<file path="src/rtl/sar_pkg.sv">
//------------------------------------------------------------------------------
// Module   : sar_pkg
// Brief    : Shared types, default constants and trial-word helper for the SAR
// Revision : 1.0 - initial release
//------------------------------------------------------------------------------
`default_nettype none

package sar_pkg;

  localparam int unsigned c_nbit        = 10;
  localparam int unsigned c_sample_cyc  = 4;
  localparam int unsigned c_cmp_timeout = 8;

  typedef enum logic [2:0] {
    IDLE    = 3'd0,
    SAMPLE  = 3'd1,
    COMPARE = 3'd2,
    DECIDE  = 3'd3,
    DONE    = 3'd4
  } sar_state_t;

  function automatic logic [31:0] trial_word(input logic [31:0] result, input logic [4:0] idx);
    trial_word = result | (32'd1 << idx);
  endfunction

endpackage

`default_nettype wire

</file>
<file path="src/rtl/sar_cmp_watchdog.sv">
//------------------------------------------------------------------------------
// Module   : sar_cmp_watchdog
// Brief    : Per-bit comparator wait counter; pulses expire when CMP_RDY is late
// Revision : 1.0 - initial release
//------------------------------------------------------------------------------
`default_nettype none

module sar_cmp_watchdog
  import sar_pkg::*;
#(
  parameter int unsigned CMP_TIMEOUT = c_cmp_timeout
) (
  input  logic clk,
  input  logic rst_n,
  input  logic restart,
  input  logic cmp_rdy,
  output logic expire
);

  localparam int unsigned c_cw = $clog2(CMP_TIMEOUT + 1);

  logic [c_cw-1:0] r_cnt;

  // Counts completed wait cycles; held at zero outside the wait window, saturating inside
  always_ff @(posedge clk or negedge rst_n) begin
    if (!rst_n) begin
      r_cnt <= '0;
    end else if (restart) begin
      r_cnt <= '0;
    end else if (r_cnt != c_cw'(CMP_TIMEOUT)) begin
      r_cnt <= r_cnt + 1'b1;
    end
  end

  assign expire = !restart && !cmp_rdy && (r_cnt == c_cw'(CMP_TIMEOUT - 1));

endmodule

`default_nettype wire

</file>
<file path="src/rtl/sar_ctrl_10b.sv">
//------------------------------------------------------------------------------
// Module   : sar_ctrl_10b
// Brief    : 10-bit SAR sequencer driving differential CDAC switches
// Revision : 1.0 - initial release
//------------------------------------------------------------------------------
`default_nettype none

module sar_ctrl_10b
  import sar_pkg::*;
#(
  parameter int unsigned NBIT        = c_nbit,
  parameter int unsigned SAMPLE_CYC  = c_sample_cyc,
  parameter int unsigned CMP_TIMEOUT = c_cmp_timeout
) (
  input  logic            clk,
  input  logic            rst_n,
  input  logic            start,
  input  logic            cmp_out,
  input  logic            cmp_rdy,
  output logic            smpl,
  output logic            cmp_en,
  output logic [NBIT-1:0] dac_p,
  output logic [NBIT-1:0] dac_n,
  output logic [NBIT-1:0] dout,
  output logic            dvalid,
  output logic            busy,
  output logic            timeout_flag
);

  localparam int unsigned c_iw  = (NBIT > 1) ? $clog2(NBIT) : 1;
  localparam int unsigned c_scw = (SAMPLE_CYC > 1) ? $clog2(SAMPLE_CYC) : 1;

  sar_state_t       r_state;
  logic [c_iw-1:0]  r_idx;
  logic [NBIT-1:0]  r_result;
  logic [c_scw-1:0] r_scnt;

  logic            w_restart;
  logic            w_expire;
  logic            w_dec;
  logic [NBIT-1:0] w_trial;
  logic [NBIT-1:0] w_trial_nxt;
  logic [NBIT-1:0] w_res_upd;

  assign w_restart   = (r_state != COMPARE);
  assign w_dec       = cmp_rdy & cmp_out;
  assign w_trial     = NBIT'(trial_word(32'(r_result), 5'(r_idx)));
  assign w_trial_nxt = NBIT'(trial_word(32'(r_result), 5'(r_idx - 1'b1)));
  assign w_res_upd   = r_result | (NBIT'(w_dec) << r_idx);

  sar_cmp_watchdog #(
    .CMP_TIMEOUT (CMP_TIMEOUT)
  ) u_watchdog (
    .clk     (clk),
    .rst_n   (rst_n),
    .restart (w_restart),
    .cmp_rdy (cmp_rdy),
    .expire  (w_expire)
  );

  always_ff @(posedge clk or negedge rst_n) begin
    if (!rst_n) begin
      r_state      <= IDLE;
      r_idx        <= c_iw'(NBIT - 1);
      r_result     <= '0;
      r_scnt       <= '0;
      smpl         <= 1'b0;
      cmp_en       <= 1'b0;
      dac_p        <= '0;
      dac_n        <= '0;
      dout         <= '0;
      dvalid       <= 1'b0;
      busy         <= 1'b0;
      timeout_flag <= 1'b0;
    end else begin
      case (r_state)
        IDLE: begin
          if (start) begin
            r_state      <= SAMPLE;
            r_idx        <= c_iw'(NBIT - 1);
            r_result     <= '0;
            r_scnt       <= '0;
            smpl         <= 1'b1;
            busy         <= 1'b1;
            timeout_flag <= 1'b0;
          end
        end
        SAMPLE: begin
          if (r_scnt == c_scw'(SAMPLE_CYC - 1)) begin
            r_state <= COMPARE;
            smpl    <= 1'b0;
            cmp_en  <= 1'b1;
            dac_p   <= w_trial;
            dac_n   <= ~w_trial;
          end else begin
            r_scnt <= r_scnt + 1'b1;
          end
        end
        COMPARE: begin
          // A watchdog expiry forces a zero decision because w_dec is gated by cmp_rdy
          if (cmp_rdy || w_expire) begin
            r_state  <= DECIDE;
            cmp_en   <= 1'b0;
            r_result <= w_res_upd;
            dac_p    <= w_res_upd;
            dac_n    <= ~w_res_upd;
            if (!cmp_rdy) begin
              timeout_flag <= 1'b1;
            end
          end
        end
        DECIDE: begin
          if (r_idx == '0) begin
            r_state <= DONE;
            dout    <= r_result;
            dvalid  <= 1'b1;
            busy    <= 1'b0;
            dac_p   <= '0;
            dac_n   <= '0;
          end else begin
            r_state <= COMPARE;
            r_idx   <= r_idx - 1'b1;
            cmp_en  <= 1'b1;
            dac_p   <= w_trial_nxt;
            dac_n   <= ~w_trial_nxt;
          end
        end
        DONE: begin
          r_state <= IDLE;
          dvalid  <= 1'b0;
        end
        default: begin
          r_state <= IDLE;
        end
      endcase
    end
  end

endmodule

`default_nettype wire

</file>
<file path="config.mk">
export PLATFORM = ihp-sg13g2
export DESIGN_NAME = sar_ctrl_10b
export DESIGN_NICKNAME = d
export VERILOG_FILES = /design/src/rtl/sar_pkg.sv /design/src/rtl/sar_cmp_watchdog.sv /design/src/rtl/sar_ctrl_10b.sv
export SDC_FILE = /design/constraint.sdc
export NUM_CORES = 1
export LEC_CHECK = 0
export ABC_CLOCK_PERIOD_IN_PS = 2800
export BUFFER_PORTS_ARGS = -buffer_cell sg13g2_buf_4
export CAP_MARGIN = 20
export CORE_UTILIZATION = 45
export CTS_BUF_LIST = sg13g2_buf_4
export DETAILED_ROUTE_END_ITERATION = 16
export HOLD_SLACK_MARGIN = 0.06
export PLACE_DENSITY = 0.63
export SETUP_SLACK_MARGIN = 0.1
export SLEW_MARGIN = 15
export SYNTH_ARGS = -nofsm -noshare
export SYNTH_HDL_FRONTEND = slang
export SYNTH_SLANG_ARGS = --single-unit
</file>
<file path="constraint.sdc">
create_clock -name clk -period 2.8 [get_ports clk]
set_input_delay 0.14 -clock clk [delete_from_list [all_inputs] [get_ports clk]]
set_output_delay 0.14 -clock clk [all_outputs]
set_load 0.01 [all_outputs]
</file>
Yosys cells after proc, flatten, opt, wreduce, memory -nomap -nowiden --
Cells that the tools add are included.
Storage, ports and cells: register bits after elaboration 58, bits in latches 0, RAM bits 0, ROM bits 0, input port bits 5, word-level logic and storage cells 104, memories 0
Operators by class: add/subtract/negate cells 4, multiply operators 0, divide/modulo/power cells 0, order comparisons 0, equal/unequal tests 15, shift operators 3, mux-type cells 38, bitwise gates (word level) 7, reduce and logical (&&, ||, !) cells 24
Operators with widths (number):
- 2-to-1 mux 10 bit | 7
- case mux 10 bit (3 select lines) | 2
- NOT 10 bit | 3
- bitwise OR 10 bit | 3
- AND reduction 3 bit | 7
- case mux 10 bit (2 select lines) | 1
- 2-to-1 mux 4 bit | 4
- != test 2 bit (second input constant) | 7
- 2-to-1 mux 3 bit | 4
- case mux 3 bit (4 select lines) | 1
- 2-to-1 mux 1 bit | 10
- nonzero test 2 bit | 5
- << shifter 1 x 4 -> 10 bit | 1
- << shifter 1 x 4 -> 10 bit (first input constant) | 1
- << shifter 1 x 5 -> 10 bit (first input constant) | 1
- case mux 1 bit (2 select lines) | 4
- case mux 4 bit (2 select lines) | 1
- AND reduction 4 bit | 2
- equality test 3 x 2 -> 1 bit (second input constant) | 2
- subtractor 4 x 1 -> 5 bit (second input constant) | 1
- adder 4 x 1 -> 4 bit (second input constant) | 1
- equality test 4 x 3 -> 1 bit (second input constant) | 1
- zero test 4 bit | 1
- 2-to-1 mux 2 bit | 2
- 16 further kinds | 19

Longest topological paths before layout --
Gate-level depths: netlist (run 1).
depth in word-level cells 7, gate-level depth with buffers 8, depth with buffers taken out 5

By module --
Synthesis (run 1) repeated with hierarchy kept, for this count alone.
Second synthesis, totals: cell total of the unflattened synthesis 319, area, all modules 5528.1 sq um
Modules (own cells, without submodules):
- sar_ctrl_10b | instances 1, cells an instance 303, area an instance 5216.1 sq um
- sar_cmp_watchdog | instances 1, cells an instance 16, area an instance 312.1 sq um

Least setup slack after synthesis (run 1) --
OpenSTA, ideal clock, no wires.
kind register to register, start register r_idx[1], end register dout[8], arrival time 0.938 ns, data required time 2.678 ns, slack 1.740 ns, stages on the path, launching flop included 7, path buffers 2, path through dfrbpq_1 > buf_16 > nor2_2 > nand2_2 > nor2_2 > buf_8 > mux2_1
On the way: word-level cells in the longest chain between the ends 2
RTL lines:
- start, declared | RTL line sar_ctrl_10b.sv:34 | logic [c_iw-1:0] r_idx;
- start signal, assigned | RTL line sar_ctrl_10b.sv:64 | r_idx <= c_iw'(NBIT - 1);
- start signal, assigned | RTL line sar_ctrl_10b.sv:80 | r_idx <= c_iw'(NBIT - 1);
- start signal, assigned | RTL line sar_ctrl_10b.sv:122 | r_idx <= r_idx - 1'b1;
- zero test 4 bit | RTL line sar_ctrl_10b.sv:113 | if (r_idx == '0) begin
- AND reduction 2 bit (no line)
- end signal, assigned | RTL line sar_ctrl_10b.sv:115 | dout <= r_result;
- end, declared | RTL line sar_ctrl_10b.sv:24 | output logic [NBIT-1:0] dout,
Every way passes these cells. A chain may end at the register's enable or synchronous reset.

Worst setup path in the final report (run 1) --
start register r_state[0], end register dac_n[8]
On the way: word-level cells in the longest chain between the ends 7, elaborated cells between the ends (all ways) 13, those cells by class 6 x eq/ne; 1 x mux; 6 x reduce/logical
RTL lines:
- start, declared | RTL line sar_ctrl_10b.sv:33 | sar_state_t r_state;
- start signal, assigned | RTL line sar_ctrl_10b.sv:63 | r_state <= IDLE;
- start signal, assigned | RTL line sar_ctrl_10b.sv:79 | r_state <= SAMPLE;
- start signal, assigned | RTL line sar_ctrl_10b.sv:90 | r_state <= COMPARE;
- != test 3 x 2 -> 1 bit | RTL line sar_ctrl_10b.sv:45 | assign w_restart = (r_state != COMPARE);
- zero test 1 bit | RTL line sar_cmp_watchdog.sv:35 | assign expire = !restart && !cmp_rdy && (r_cnt == c_cw'(CMP_TIMEOUT - 1));
- logical AND 1 bit (2 in series) | RTL line sar_cmp_watchdog.sv:35
- logical OR 1 bit | RTL line sar_ctrl_10b.sv:101 | if (cmp_rdy || w_expire) begin
- != test 2 bit (no line)
- AND reduction 3 bit (no line)
- end signal, assigned | RTL line sar_ctrl_10b.sv:94 | dac_n <= ~w_trial;
- end signal, assigned | RTL line sar_ctrl_10b.sv:106 | dac_n <= ~w_res_upd;
- end signal, assigned | RTL line sar_ctrl_10b.sv:125 | dac_n <= ~w_trial_nxt;
- end, declared | RTL line sar_ctrl_10b.sv:23 | output logic [NBIT-1:0] dac_n,
Parallel ways exist; a longest one is shown, timed or not.

==> impl_metrics.py, run 1 <==
metrics = {
    "worst_setup_path": {
        "cp.required_ns": 2.96,
        "path_max_fanout": 8,
        "cp-start-kind": "flip-flop",
        "cp-end-kind": "flip-flop",
        "r2r_slack_ns": 1.23,
        "reg2reg_depth": 8,
        "worstPathArrival_ns": 1.74,
        "crit-reg2reg-capture": "dac_n[8]$_DFFE_PN0P_",
        "path_class": "reg2reg",
        "worstReg2RegStart": "r_state[0]$_DFFE_PN0P_",
        "worstSetupStartpoint": "r_state[0]$_DFFE_PN0P_",
    },
    "route": {
        "dr_wl_metal3_mm": 5.21,
        "via_per_inst": 6.65,
        "wl_metal4_um": 362,
        "totalWireLength_mm": 10.4,
        "vias": 2528,
        "drtAntennaViolNets": 0,
        "drc_errors": 0,
        "firstDrtPassIters": 4,
        "drt_iter0_markers": 166,
        "routedWlPerCell_um": 27.4,
        "metal2Wirelength_mm": 4.83,
    },
    "final_layout": {
        "utilization_pct": 54.0,
        "drive_above_1_share_pct": 16.6,
        "layout.nets": 381,
        "layout_commonest_cell": "dfrbpq_1",
        "stdcell_count": 380,
        "layout_common_cells": "dfrbpq_1 (58), buf_4 (56), nor2_1 (33)",
        "n_antenna_cell": 0,
        "syn2layout_area_growth_pct": 15.2,
    },
    "grt": {
        "grt_usage_pct": 7.19,
        "overflow": 0,
        "grt_pass1_wl_mm": 16.8,
        "grt_max_degree": 17,
        "antenna_found_initial": 0,
        "grt_pass1_vias": 2643,
    },
    "power_and_ir_drop": {
        "totalPowerFinal_mw": 3.13,
        "p_sw_share_pct": 29.6,
        "p_leak_nw": 363,
        "seq_power_share_pct": 51.5,
        "internal_power_mw": 2.21,
        "p_sw_mw": 0.927,
        "vdd_drop_max_uv": 5630,
        "p_comb_share_pct": 35.0,
        "clkPwrFrac_pct": 13.5,
        "p_per_area_nw_per_um2": 504,
    },
    "clock_network": {
        "cts.path.max_buffers": 2,
        "cts_tree": "built",
        "clk_latency_ns": 0.28,
        "cts.repair.resized": 0,
        "path_clk_slew_ns": 0.04,
        "htree_levels": 4,
        "numCtsBuffers": 17,
        "post-cts-setup-buffers": 0,
        "clock-sinks": 58,
        "postCtsHoldBufs": 1,
        "clockRootBuffer": "buf_4",
    },
    "synthesis": {
        "synth_fp_nets": 313,
        "yosysWarnings": 1,
        "synthDistinctLibCells": 33,
        "synth_cells": 308,
        "avgSynthCellArea_um2": 17.5,
        "synth_area_um2": 5400,
        "synth-seq-area-share_pct": 52.6,
        "synth.ff_latch_count": 58,
    },
    "floorplanning": {
        "rows": 28,
        "fp.dieW_um": 145,
        "die-area_um2": 20900,
        "start_util_pct": 46.9,
        "core_area_um2": 11500,
        "nWellTaps": 0,
        "die_h_um": 145,
        "io_pins": 40,
    },
    "timing": {
        "finalSetupViolCount": 0,
        "clock_skew_ns": 0.00609,
        "timing.final.crit_share_pct": 56.2,
        "period_minus_slack_ns": 1.57,
        "rsz0062_at_grt": "no",
        "whs_ns": 0.0841,
        "drv_fanout": 1,
        "final-max-slew-violation-count": 0,
        "worst_pin_slew_ns": 0.323,
        "clock.fmax_mhz": 636,
        "hold_viol": 0,
        "setup_tns_ns": 0,
        "relSlewSlack_pct": 87.1,
    },
    "run_status": {
        "status": "complete, but fails checks",
        "violations": "fanout limit",
    },
    "placed_design": {
        "place_congestion": 0.497,
        "portBuffers": 39,
        "dpl.hpwl_mm": 8.00,
        "numPlacedInstances": 356,
    },
    "worst_hold_path": {
        "min_path_type": "in2reg",
        "min_to": "smpl$_DFFE_PN0P_",
        "hp-start": "start",
        "hold_depth": 3,
    },
    "flow_run": {
        "max_cap_violations": 0,
    },
}
## Yosys cell counts, drive strengths merged
master / instances / area, µm²
nor3: 10 / 90.7
or2: 8 / 72.6
buf: 19 / 243
inv: 10 / 54.4
nand2b: 7 / 63.5
a221oi: 12 / 174
nor2: 37 / 283
and2: 7 / 63.5
xnor2: 2 / 29.0
a21oi: 30 / 272
xor2: 1 / 14.5
nor4: 3 / 32.7
nor2b: 5 / 49.0
a21o: 11 / 140
o21ai: 28 / 254
or4: 1 / 14.5
nand3: 4 / 36.3
mux2: 19 / 345
or3: 1 / 12.7
nand2: 20 / 149
a22oi: 10 / 108
dfrbpq: 58 / 2840
and3: 2 / 25.4
nand3b: 1 / 12.7
nand4: 2 / 21.8
## critical path: stages, from the launching register on
cell and delay [ns]:
dfrbpq_1 0.23, buf_1 0.18, or2_1 0.12, a21oi_1 0.03, or4_1 0.27, buf_1 0.18
buf_1 0.17, buf_1 0.14, mux2_1 0.14
## per-layer routing
layer	share of wire, %	global-route usage, %	up-vias
Metal2	46	16.3	1178
Metal1	-	-	1276
Metal3	50	12.6	74
Metal4	3.5	0.329	0
Metal5	0	0	-
## power by group through the flow
stage                     combinational (mW)  clock (mW)  sequential, mW
after floorplan                        0.727           0            1.62
after global placement                  1.09           0            1.62
after detailed placement                1.09           0            1.63
after CTS                               1.10       0.436            1.62
after global routing                    1.22       0.476            1.64
final                                   1.10       0.425            1.61
## worst max path at each step
stage                           end  depth (start not counted)
2_1_floorplan   dout[8]$_DFFE_PN0P_                          6
3_3_place_gp   dac_n[8]$_DFFE_PN0P_                          8
3_5_place_dp   dac_n[8]$_DFFE_PN0P_                          8
4_1_cts        dac_n[8]$_DFFE_PN0P_                          8
5_1_grt        dac_n[8]$_DFFE_PN0P_                          8
6_report       dac_n[8]$_DFFE_PN0P_                          8
## metrics by stage
step	setup slack, ns	instance area (µm²)
after floorplan	1.74	5400
after global placement	1.31	5930
after detailed placement	1.24	5930
after CTS	1.23	6230
after global routing	1.08	6230
final	1.23	6230
## registers in the layout, indices dropped and copies added, names as in the netlist
| name | flops |
|---|---|
| dac_n | 10 |
| dout | 10 |
| timeout_flag | 1 |
| r_scnt | 2 |
| dvalid | 1 |
| u_watchdog.r_cnt | 4 |
| r_idx | 4 |
| cmp_en | 1 |
| smpl | 1 |
| r_state | 3 |
| r_result | 10 |
| busy | 1 |
| dac_p | 10 |
## area by class of cell
cell class / instances / area, µm²
fill: 655 / 5310
inverter: 10 / 54.4
clock inverter: 6 / 32.7
clock buffer: 17 / 247
multi-input combinational: 221 / 2260
sequential: 58 / 2840
timing repair buffer: 68 / 786
## logic make-up after synthesis
group / synth area share (%)
flops: 52.6
compound gates: 17.6
mux: 6.38
buf+inv: 5.51
simple gates: 17.2
xor+xnor: 0.806
Note: power is estimated with default switching activity, not from simulation.
==> inputs of run 2 (changes only) <==
Settings changed: ABC_AREA from default to 1, ABC_CLOCK_PERIOD_IN_PS 2800 to 1300, PLACE_DENSITY 0.63 to 0.65.
Clock period 2.8 ns to 1.3 ns, I/O delays scaled along.
==> run 2 against run 1 <==
  * The run still ends with fanout limit unresolved
  * Non-clock buffer count increased by 53
  * Clock-buffer cell count is the same
  * Largest power group is now combinational cells
  * Largest cell class unchanged
  * Combinational power grew to 3.7 times the previous value
  * Highest routed layer unchanged
==> impl_metrics.py, run 2 <==
metrics = {
    "run_status": {
        "status": "complete, but fails checks",
        "violations": "fanout limit",
    },
    "power_and_ir_drop": {
        "p_per_area_nw_per_um2": 1220,
        "vdd_drop_max_uv": 19800,
        "p_leak_nw": 346,
        "totalPowerFinal_mw": 8.82,
    },
    "clock_network": {
        "cts_tree": "built",
        "clock-sinks": 58,
        "path_clk_slew_ns": 0.04,
        "numCtsBuffers": 17,
        "clockRootBuffer": "buf_4",
        "clk_latency_ns": 0.28,
        "cts.path.max_buffers": 2,
        "htree_levels": 4,
    },
    "placed_design": {
        "place_congestion": 0.462,
        "numPlacedInstances": 473,
        "dpl.hpwl_mm": 8.43,
        "pre_cts_slack_ns": 0.0980,
        "placed_cell_area_um2": 6460,
        "portBuffers": 39,
    },
    "timing": {
        "drv_fanout": 1,
        "finalSetupViolCount": 0,
        "relSlewSlack_pct": 90.5,
        "clock_skew_ns": 0.00740,
        "setup_tns_ns": 0,
        "hold_viol": 0,
        "whs_ns": 0.124,
        "period_minus_slack_ns": 1.19,
        "fin_ws_ns": 0.115,
        "final-max-slew-violation-count": 0,
        "timing.final.crit_share_pct": 91.2,
        "clock.fmax_mhz": 844,
        "rsz0062_at_grt": "yes",
        "worst_pin_slew_ns": 0.238,
    },
    "floorplanning": {
        "fp.dieW_um": 147,
        "rows": 29,
        "start_util_pct": 46.3,
        "core_area_um2": 12200,
        "die_h_um": 147,
        "nWellTaps": 0,
        "die-area_um2": 21600,
        "io_pins": 40,
    },
    "grt": {
        "grt_pass1_wl_mm": 17.4,
        "grt_usage_pct": 7.23,
        "grt_max_degree": 17,
        "grt_pass1_vias": 2864,
        "overflow": 0,
        "antenna_found_initial": 0,
    },
    "final_layout": {
        "layout.nets": 539,
        "syn2layout_area_growth_pct": 27.7,
        "utilization_pct": 59.1,
        "stdcell_count": 538,
        "drive_above_1_share_pct": 21.4,
        "layout_commonest_cell": "nand2_1",
        "post-route-cell-area_um2": 7220,
        "layout_common_cells": "nand2_1 (136), buf_1 (60), buf_4 (58)",
        "n_antenna_cell": 0,
    },
    "worst_setup_path": {
        "path_class": "reg2reg",
        "path_max_fanout": 4,
        "cp-start-kind": "flip-flop",
        "worstPathArrival_ns": 1.34,
        "cp-end-kind": "flip-flop",
        "cp.required_ns": 1.45,
    },
    "flow_run": {
        "max_cap_violations": 0,
    },
    "synthesis": {
        "yosysTopAreaCellShare_pct": 50.3,
        "avgSynthCellArea_um2": 14.0,
        "synth-seq-area-share_pct": 50.3,
        "yosysTopAreaCell": "dfrbpq_1",
        "synth_flop_cell": "dfrbpq_1",
        "synth_fp_nets": 410,
        "synthDistinctLibCells": 26,
        "synth_cells": 405,
        "synth_most_common_cell": "nand2_1",
        "synth.area.top_cells": "dfrbpq_1 (50%), nand2_1 (18%), nor2_1 (5.5%)",
        "synth_common_cells": "nand2_1 (140), dfrbpq_1 (58), nor2_1 (43)",
        "synth_area_um2": 5650,
        "synth.ff_latch_count": 58,
        "yosysWarnings": 1,
    },
    "worst_hold_path": {
        "min_path_type": "in2reg",
    },
    "route": {
        "wl_metal4_um": 341,
        "drt_iter0_markers": 201,
        "totalWireLength_mm": 11.4,
        "dr_wl_metal3_mm": 5.03,
        "vias": 2958,
        "drtAntennaViolNets": 0,
        "metal2Wirelength_mm": 6.03,
        "via_per_inst": 5.50,
        "firstDrtPassIters": 4,
        "routedWlPerCell_um": 21.2,
        "drc_errors": 0,
    },
}
==> run 2: metal layers <==
| layer | vias up | share of wire (%) | GRT usage [%] |
|---|---|---|---|
| Metal1 | 1595 | - | - |
| Metal4 | 0 | 3.0 | 0 |
| Metal2 | 1296 | 53 | 17.1 |
| Metal5 | - | 0 | 0 |
| Metal3 | 67 | 44 | 12.4 |
==> run 2: logic make-up after synthesis <==
kind of cell    count (synthesis)  synth area share [%]
buf+inv                        45                  5.68
simple gates                  245                  34.6
flops                          58                  50.3
xor+xnor                        1                 0.257
compound gates                 56                  9.18
==> run 2: final timing paths <==
check / from / slack [ns] / endpoint / cells past startpoint
worst min register to register: u_watchdog.r_cnt[0]$_DFFE_PN0P_ / 0.28 / u_watchdog.r_cnt[0]$_DFFE_PN0P_ / 1
worst max-delay path: r_state[0]$_DFFE_PN0P_ / 0.11 / r_scnt[0]$_DFFE_PN0P_ / 11
worst min-delay path: start / 0.12 / r_idx[3]$_DFFE_PN1P_ / 4
max in group asynchronous: rst_n / 0.48 / busy$_DFFE_PN0P_ / 4
worst max register to register: r_state[0]$_DFFE_PN0P_ / 0.11 / r_scnt[0]$_DFFE_PN0P_ / 11
min in group asynchronous: rst_n / 0.37 / dac_n[8]$_DFFE_PN0P_ / 2
==> run 2: timing repair <==
action                                  CTS  global route
pin swaps                                 0            15
endpoints found under the setup margin   12            38
setup buffers                             2            38
resized for setup                         4            30
hold endpoints to repair                  5             0
hold buffers                              2             0
==> run 2: final cells by class <==
cell class                      instances  area, µm²
Clock buffer                           17        247
Clock inverter                          6       32.7
Fill cell                             720       4990
Inverter                               34        205
Multi-Input combinational cell        302       2530
Sequential cell                        58       2850
Timing Repair Buffer                  121       1340
==> run 2: critical path, stage by stage (launching register included) <==
cell and delay (ns):
dfrbpq_2 0.23, inv_4 0.04, nor3_2 0.14, buf_1 0.11
buf_1 0.07, buf_1 0.07, buf_1 0.07, buf_1 0.07
buf_1 0.07, buf_1 0.07, inv_1 0.03, o21ai_1 0.08
==> run 2: report_power, final <==
part	total (mW)	switching, mW	internal [mW]
Clock	0.927	0.439	0.488
Sequential	3.85	0.329	3.52
Combinational	4.05	2.13	1.91
==> inputs of run 3 (changes only) <==
Settings changed: RECOVER_POWER from default to 100.
==> run 3 against run 2 <==
  * The flow still finishes with violations (fanout limit)
  * Clock power about the same
  * Cell count unchanged
  * Total power down 1.9%
  * Via count down 0.85%
  * Global-route usage unchanged
  * Combinational power down 3%
  * Die area unchanged
  * Sequential power down 1%
  * Critical endpoint is now u_watchdog.r_cnt[3]$_DFFE_PN0P_
  * Largest cell class unchanged
==> impl_metrics.py, run 3 (synthesized netlist as in run 2, its figures left out) <==
metrics = {
    "run_status": {
        "violations": "fanout limit",
        "status": "complete, but fails checks",
    },
    "timing": {
        "worst_pin_slew_ns": 0.253,
        "drv_fanout": 1,
        "rsz0062_at_grt": "yes",
        "timing.final.crit_share_pct": 91.2,
        "clock_skew_ns": 0.00694,
        "finalSetupViolCount": 0,
        "period_minus_slack_ns": 1.19,
        "hold_viol": 0,
        "final-max-slew-violation-count": 0,
        "clock.fmax_mhz": 843,
        "relSlewSlack_pct": 89.9,
        "setup_tns_ns": 0,
    },
    "clock_network": {
        "path_clk_slew_ns": 0.04,
        "clockRootBuffer": "buf_4",
        "numCtsBuffers": 17,
        "clock-sinks": 58,
        "cts_tree": "built",
        "clk_latency_ns": 0.29,
        "htree_levels": 4,
        "cts.path.max_buffers": 2,
    },
    "final_layout": {
        "fill_cells": 731,
        "drive_above_1_share_pct": 13.2,
        "syn2layout_area_growth_pct": 26.3,
        "multi_input_area_um2": 2520,
        "layout_common_cells": "nand2_1 (138), buf_1 (71), dfrbpq_1 (52)",
        "post-route-cell-area_um2": 7140,
        "register_area_um2": 2850,
        "n_antenna_cell": 0,
        "layout_commonest_cell": "nand2_1",
        "layout.nets": 539,
    },
    "placed_design": {
        "portBuffers": 39,
        "place_congestion": 0.462,
        "placed_cell_area_um2": 6460,
        "dpl.hpwl_mm": 8.43,
    },
    "floorplanning": {
        "core_area_um2": 12200,
        "start_util_pct": 46.3,
        "io_pins": 40,
        "die_h_um": 147,
        "fp.dieW_um": 147,
        "nWellTaps": 0,
        "die-area_um2": 21600,
        "rows": 29,
    },
    "route": {
        "routedWlPerCell_um": 21.2,
        "drc_errors": 0,
        "vias": 2933,
        "totalWireLength_mm": 11.4,
        "via_per_inst": 5.45,
        "drtAntennaViolNets": 0,
        "drt_iter0_markers": 179,
        "firstDrtPassIters": 4,
    },
    "power_and_ir_drop": {
        "vdd_drop_max_uv": 18800,
        "p_leak_nw": 343,
        "p_per_area_nw_per_um2": 1210,
        "totalPowerFinal_mw": 8.65,
    },
    "grt": {
        "globalRoutemetal4Util_pct": 0,
        "grt_pass1_wl_mm": 17.4,
        "busiest_layer": "Metal2",
        "gr-usage-metal3_pct": 12.4,
        "antenna_found_initial": 0,
        "grt_max_degree": 17,
        "grt_usage_pct": 7.23,
        "grt_pass1_vias": 2864,
        "use_metal2_pct": 17.1,
        "overflow": 0,
    },
    "worst_setup_path": {
        "cp-end-kind": "flip-flop",
        "cp-start-kind": "flip-flop",
        "path_max_fanout": 4,
        "worstPathArrival_ns": 1.35,
        "max_stage_delay_ns": 0.21,
        "cp.required_ns": 1.47,
        "path_class": "reg2reg",
        "cp_common_cell": "buf_1",
        "path_cells": "nand3_1 -> buf_1 -> buf_1 -> buf_1 -> buf_1 -> buf_1 -> buf_1 -> buf_1 -> buf_1 -> buf_1 -> nand2_1 -> a21oi_1",
        "cp_slowest_cell": "dfrbpq_1",
    },
    "worst_hold_path": {
        "min_path_type": "in2reg",
    },
    "flow_run": {
        "max_cap_violations": 0,
    },
}
## run 3: cell types whose count changed in the layout (fill, tap and decap cells not counted), sizes merged
cell         delta
dlygate4sd2    +28
buf            -28
## run 3: final timing paths
kind	from	slack, ns	endpoint	cells after the start
max	u_watchdog.r_cnt[0]$_DFFE_PN0P_	0.11	u_watchdog.r_cnt[3]$_DFFE_PN0P_	12
min	start	0.13	r_state[0]$_DFFE_PN0P_	4
max reg2reg	u_watchdog.r_cnt[0]$_DFFE_PN0P_	0.11	u_watchdog.r_cnt[3]$_DFFE_PN0P_	12
min reg2reg	dout[8]$_DFFE_PN0P_	0.28	dout[8]$_DFFE_PN0P_	2
max in group asynchronous	rst_n	0.24	u_watchdog.r_cnt[0]$_DFFE_PN0P_	4
min in group asynchronous	rst_n	0.48	dac_n[8]$_DFFE_PN0P_	2
## run 3: what timing repair did
action	CTS	global route
setup endpoints to repair	12	38
hold endpoints to repair	5	0
resized for setup	4	30
hold buffers	2	0
setup buffers	2	38
pin swaps	0	15
## run 3: critical path: cells and delay by family, from the launching register on
| family | cells | cell delay, ns |
|---|---|---|
| buf+inv | 9 | 0.62 |
| simple gates | 2 | 0.17 |
| flops | 1 | 0.21 |
| compound gates | 1 | 0.06 |
## run 3: stage by stage
step | setup WS (ns) | hold WS [ns] | std cells | utilization (%)
after floorplan | 0.309 | 0.162 | 405 | -
after global placement | 0.124 | 0.280 | 473 | 52.9
after detailed placement | 0.0980 | 0.283 | 473 | 52.9
after CTS | 0.125 | 0.111 | 500 | 55.7
after global routing | 0.0422 | 0.112 | 538 | 58.5
final | 0.114 | 0.129 | 538 | 58.5
## run 3: final cells by class
class	count	area share (%)
clock buffer	17	3.46
clock inverter	6	0.458
inverter	34	2.87
multi-input combinational	302	35.3
sequential	58	40.0
timing repair buffer	121	17.9
## run 3: per-layer routing
layer	part of all wire, %	wire (µm)
Metal5	0	0
Metal4	3.6	412
Metal2	53	5990
Metal3	44	4990
## run 3: power breakdown
group / internal, mW / total, mW / switching, mW
clock: 0.488 / 0.927 / 0.439
combinational: 1.80 / 3.92 / 2.12
sequential: 3.51 / 3.80 / 0.291
total: 5.80 / 8.65 / 2.85
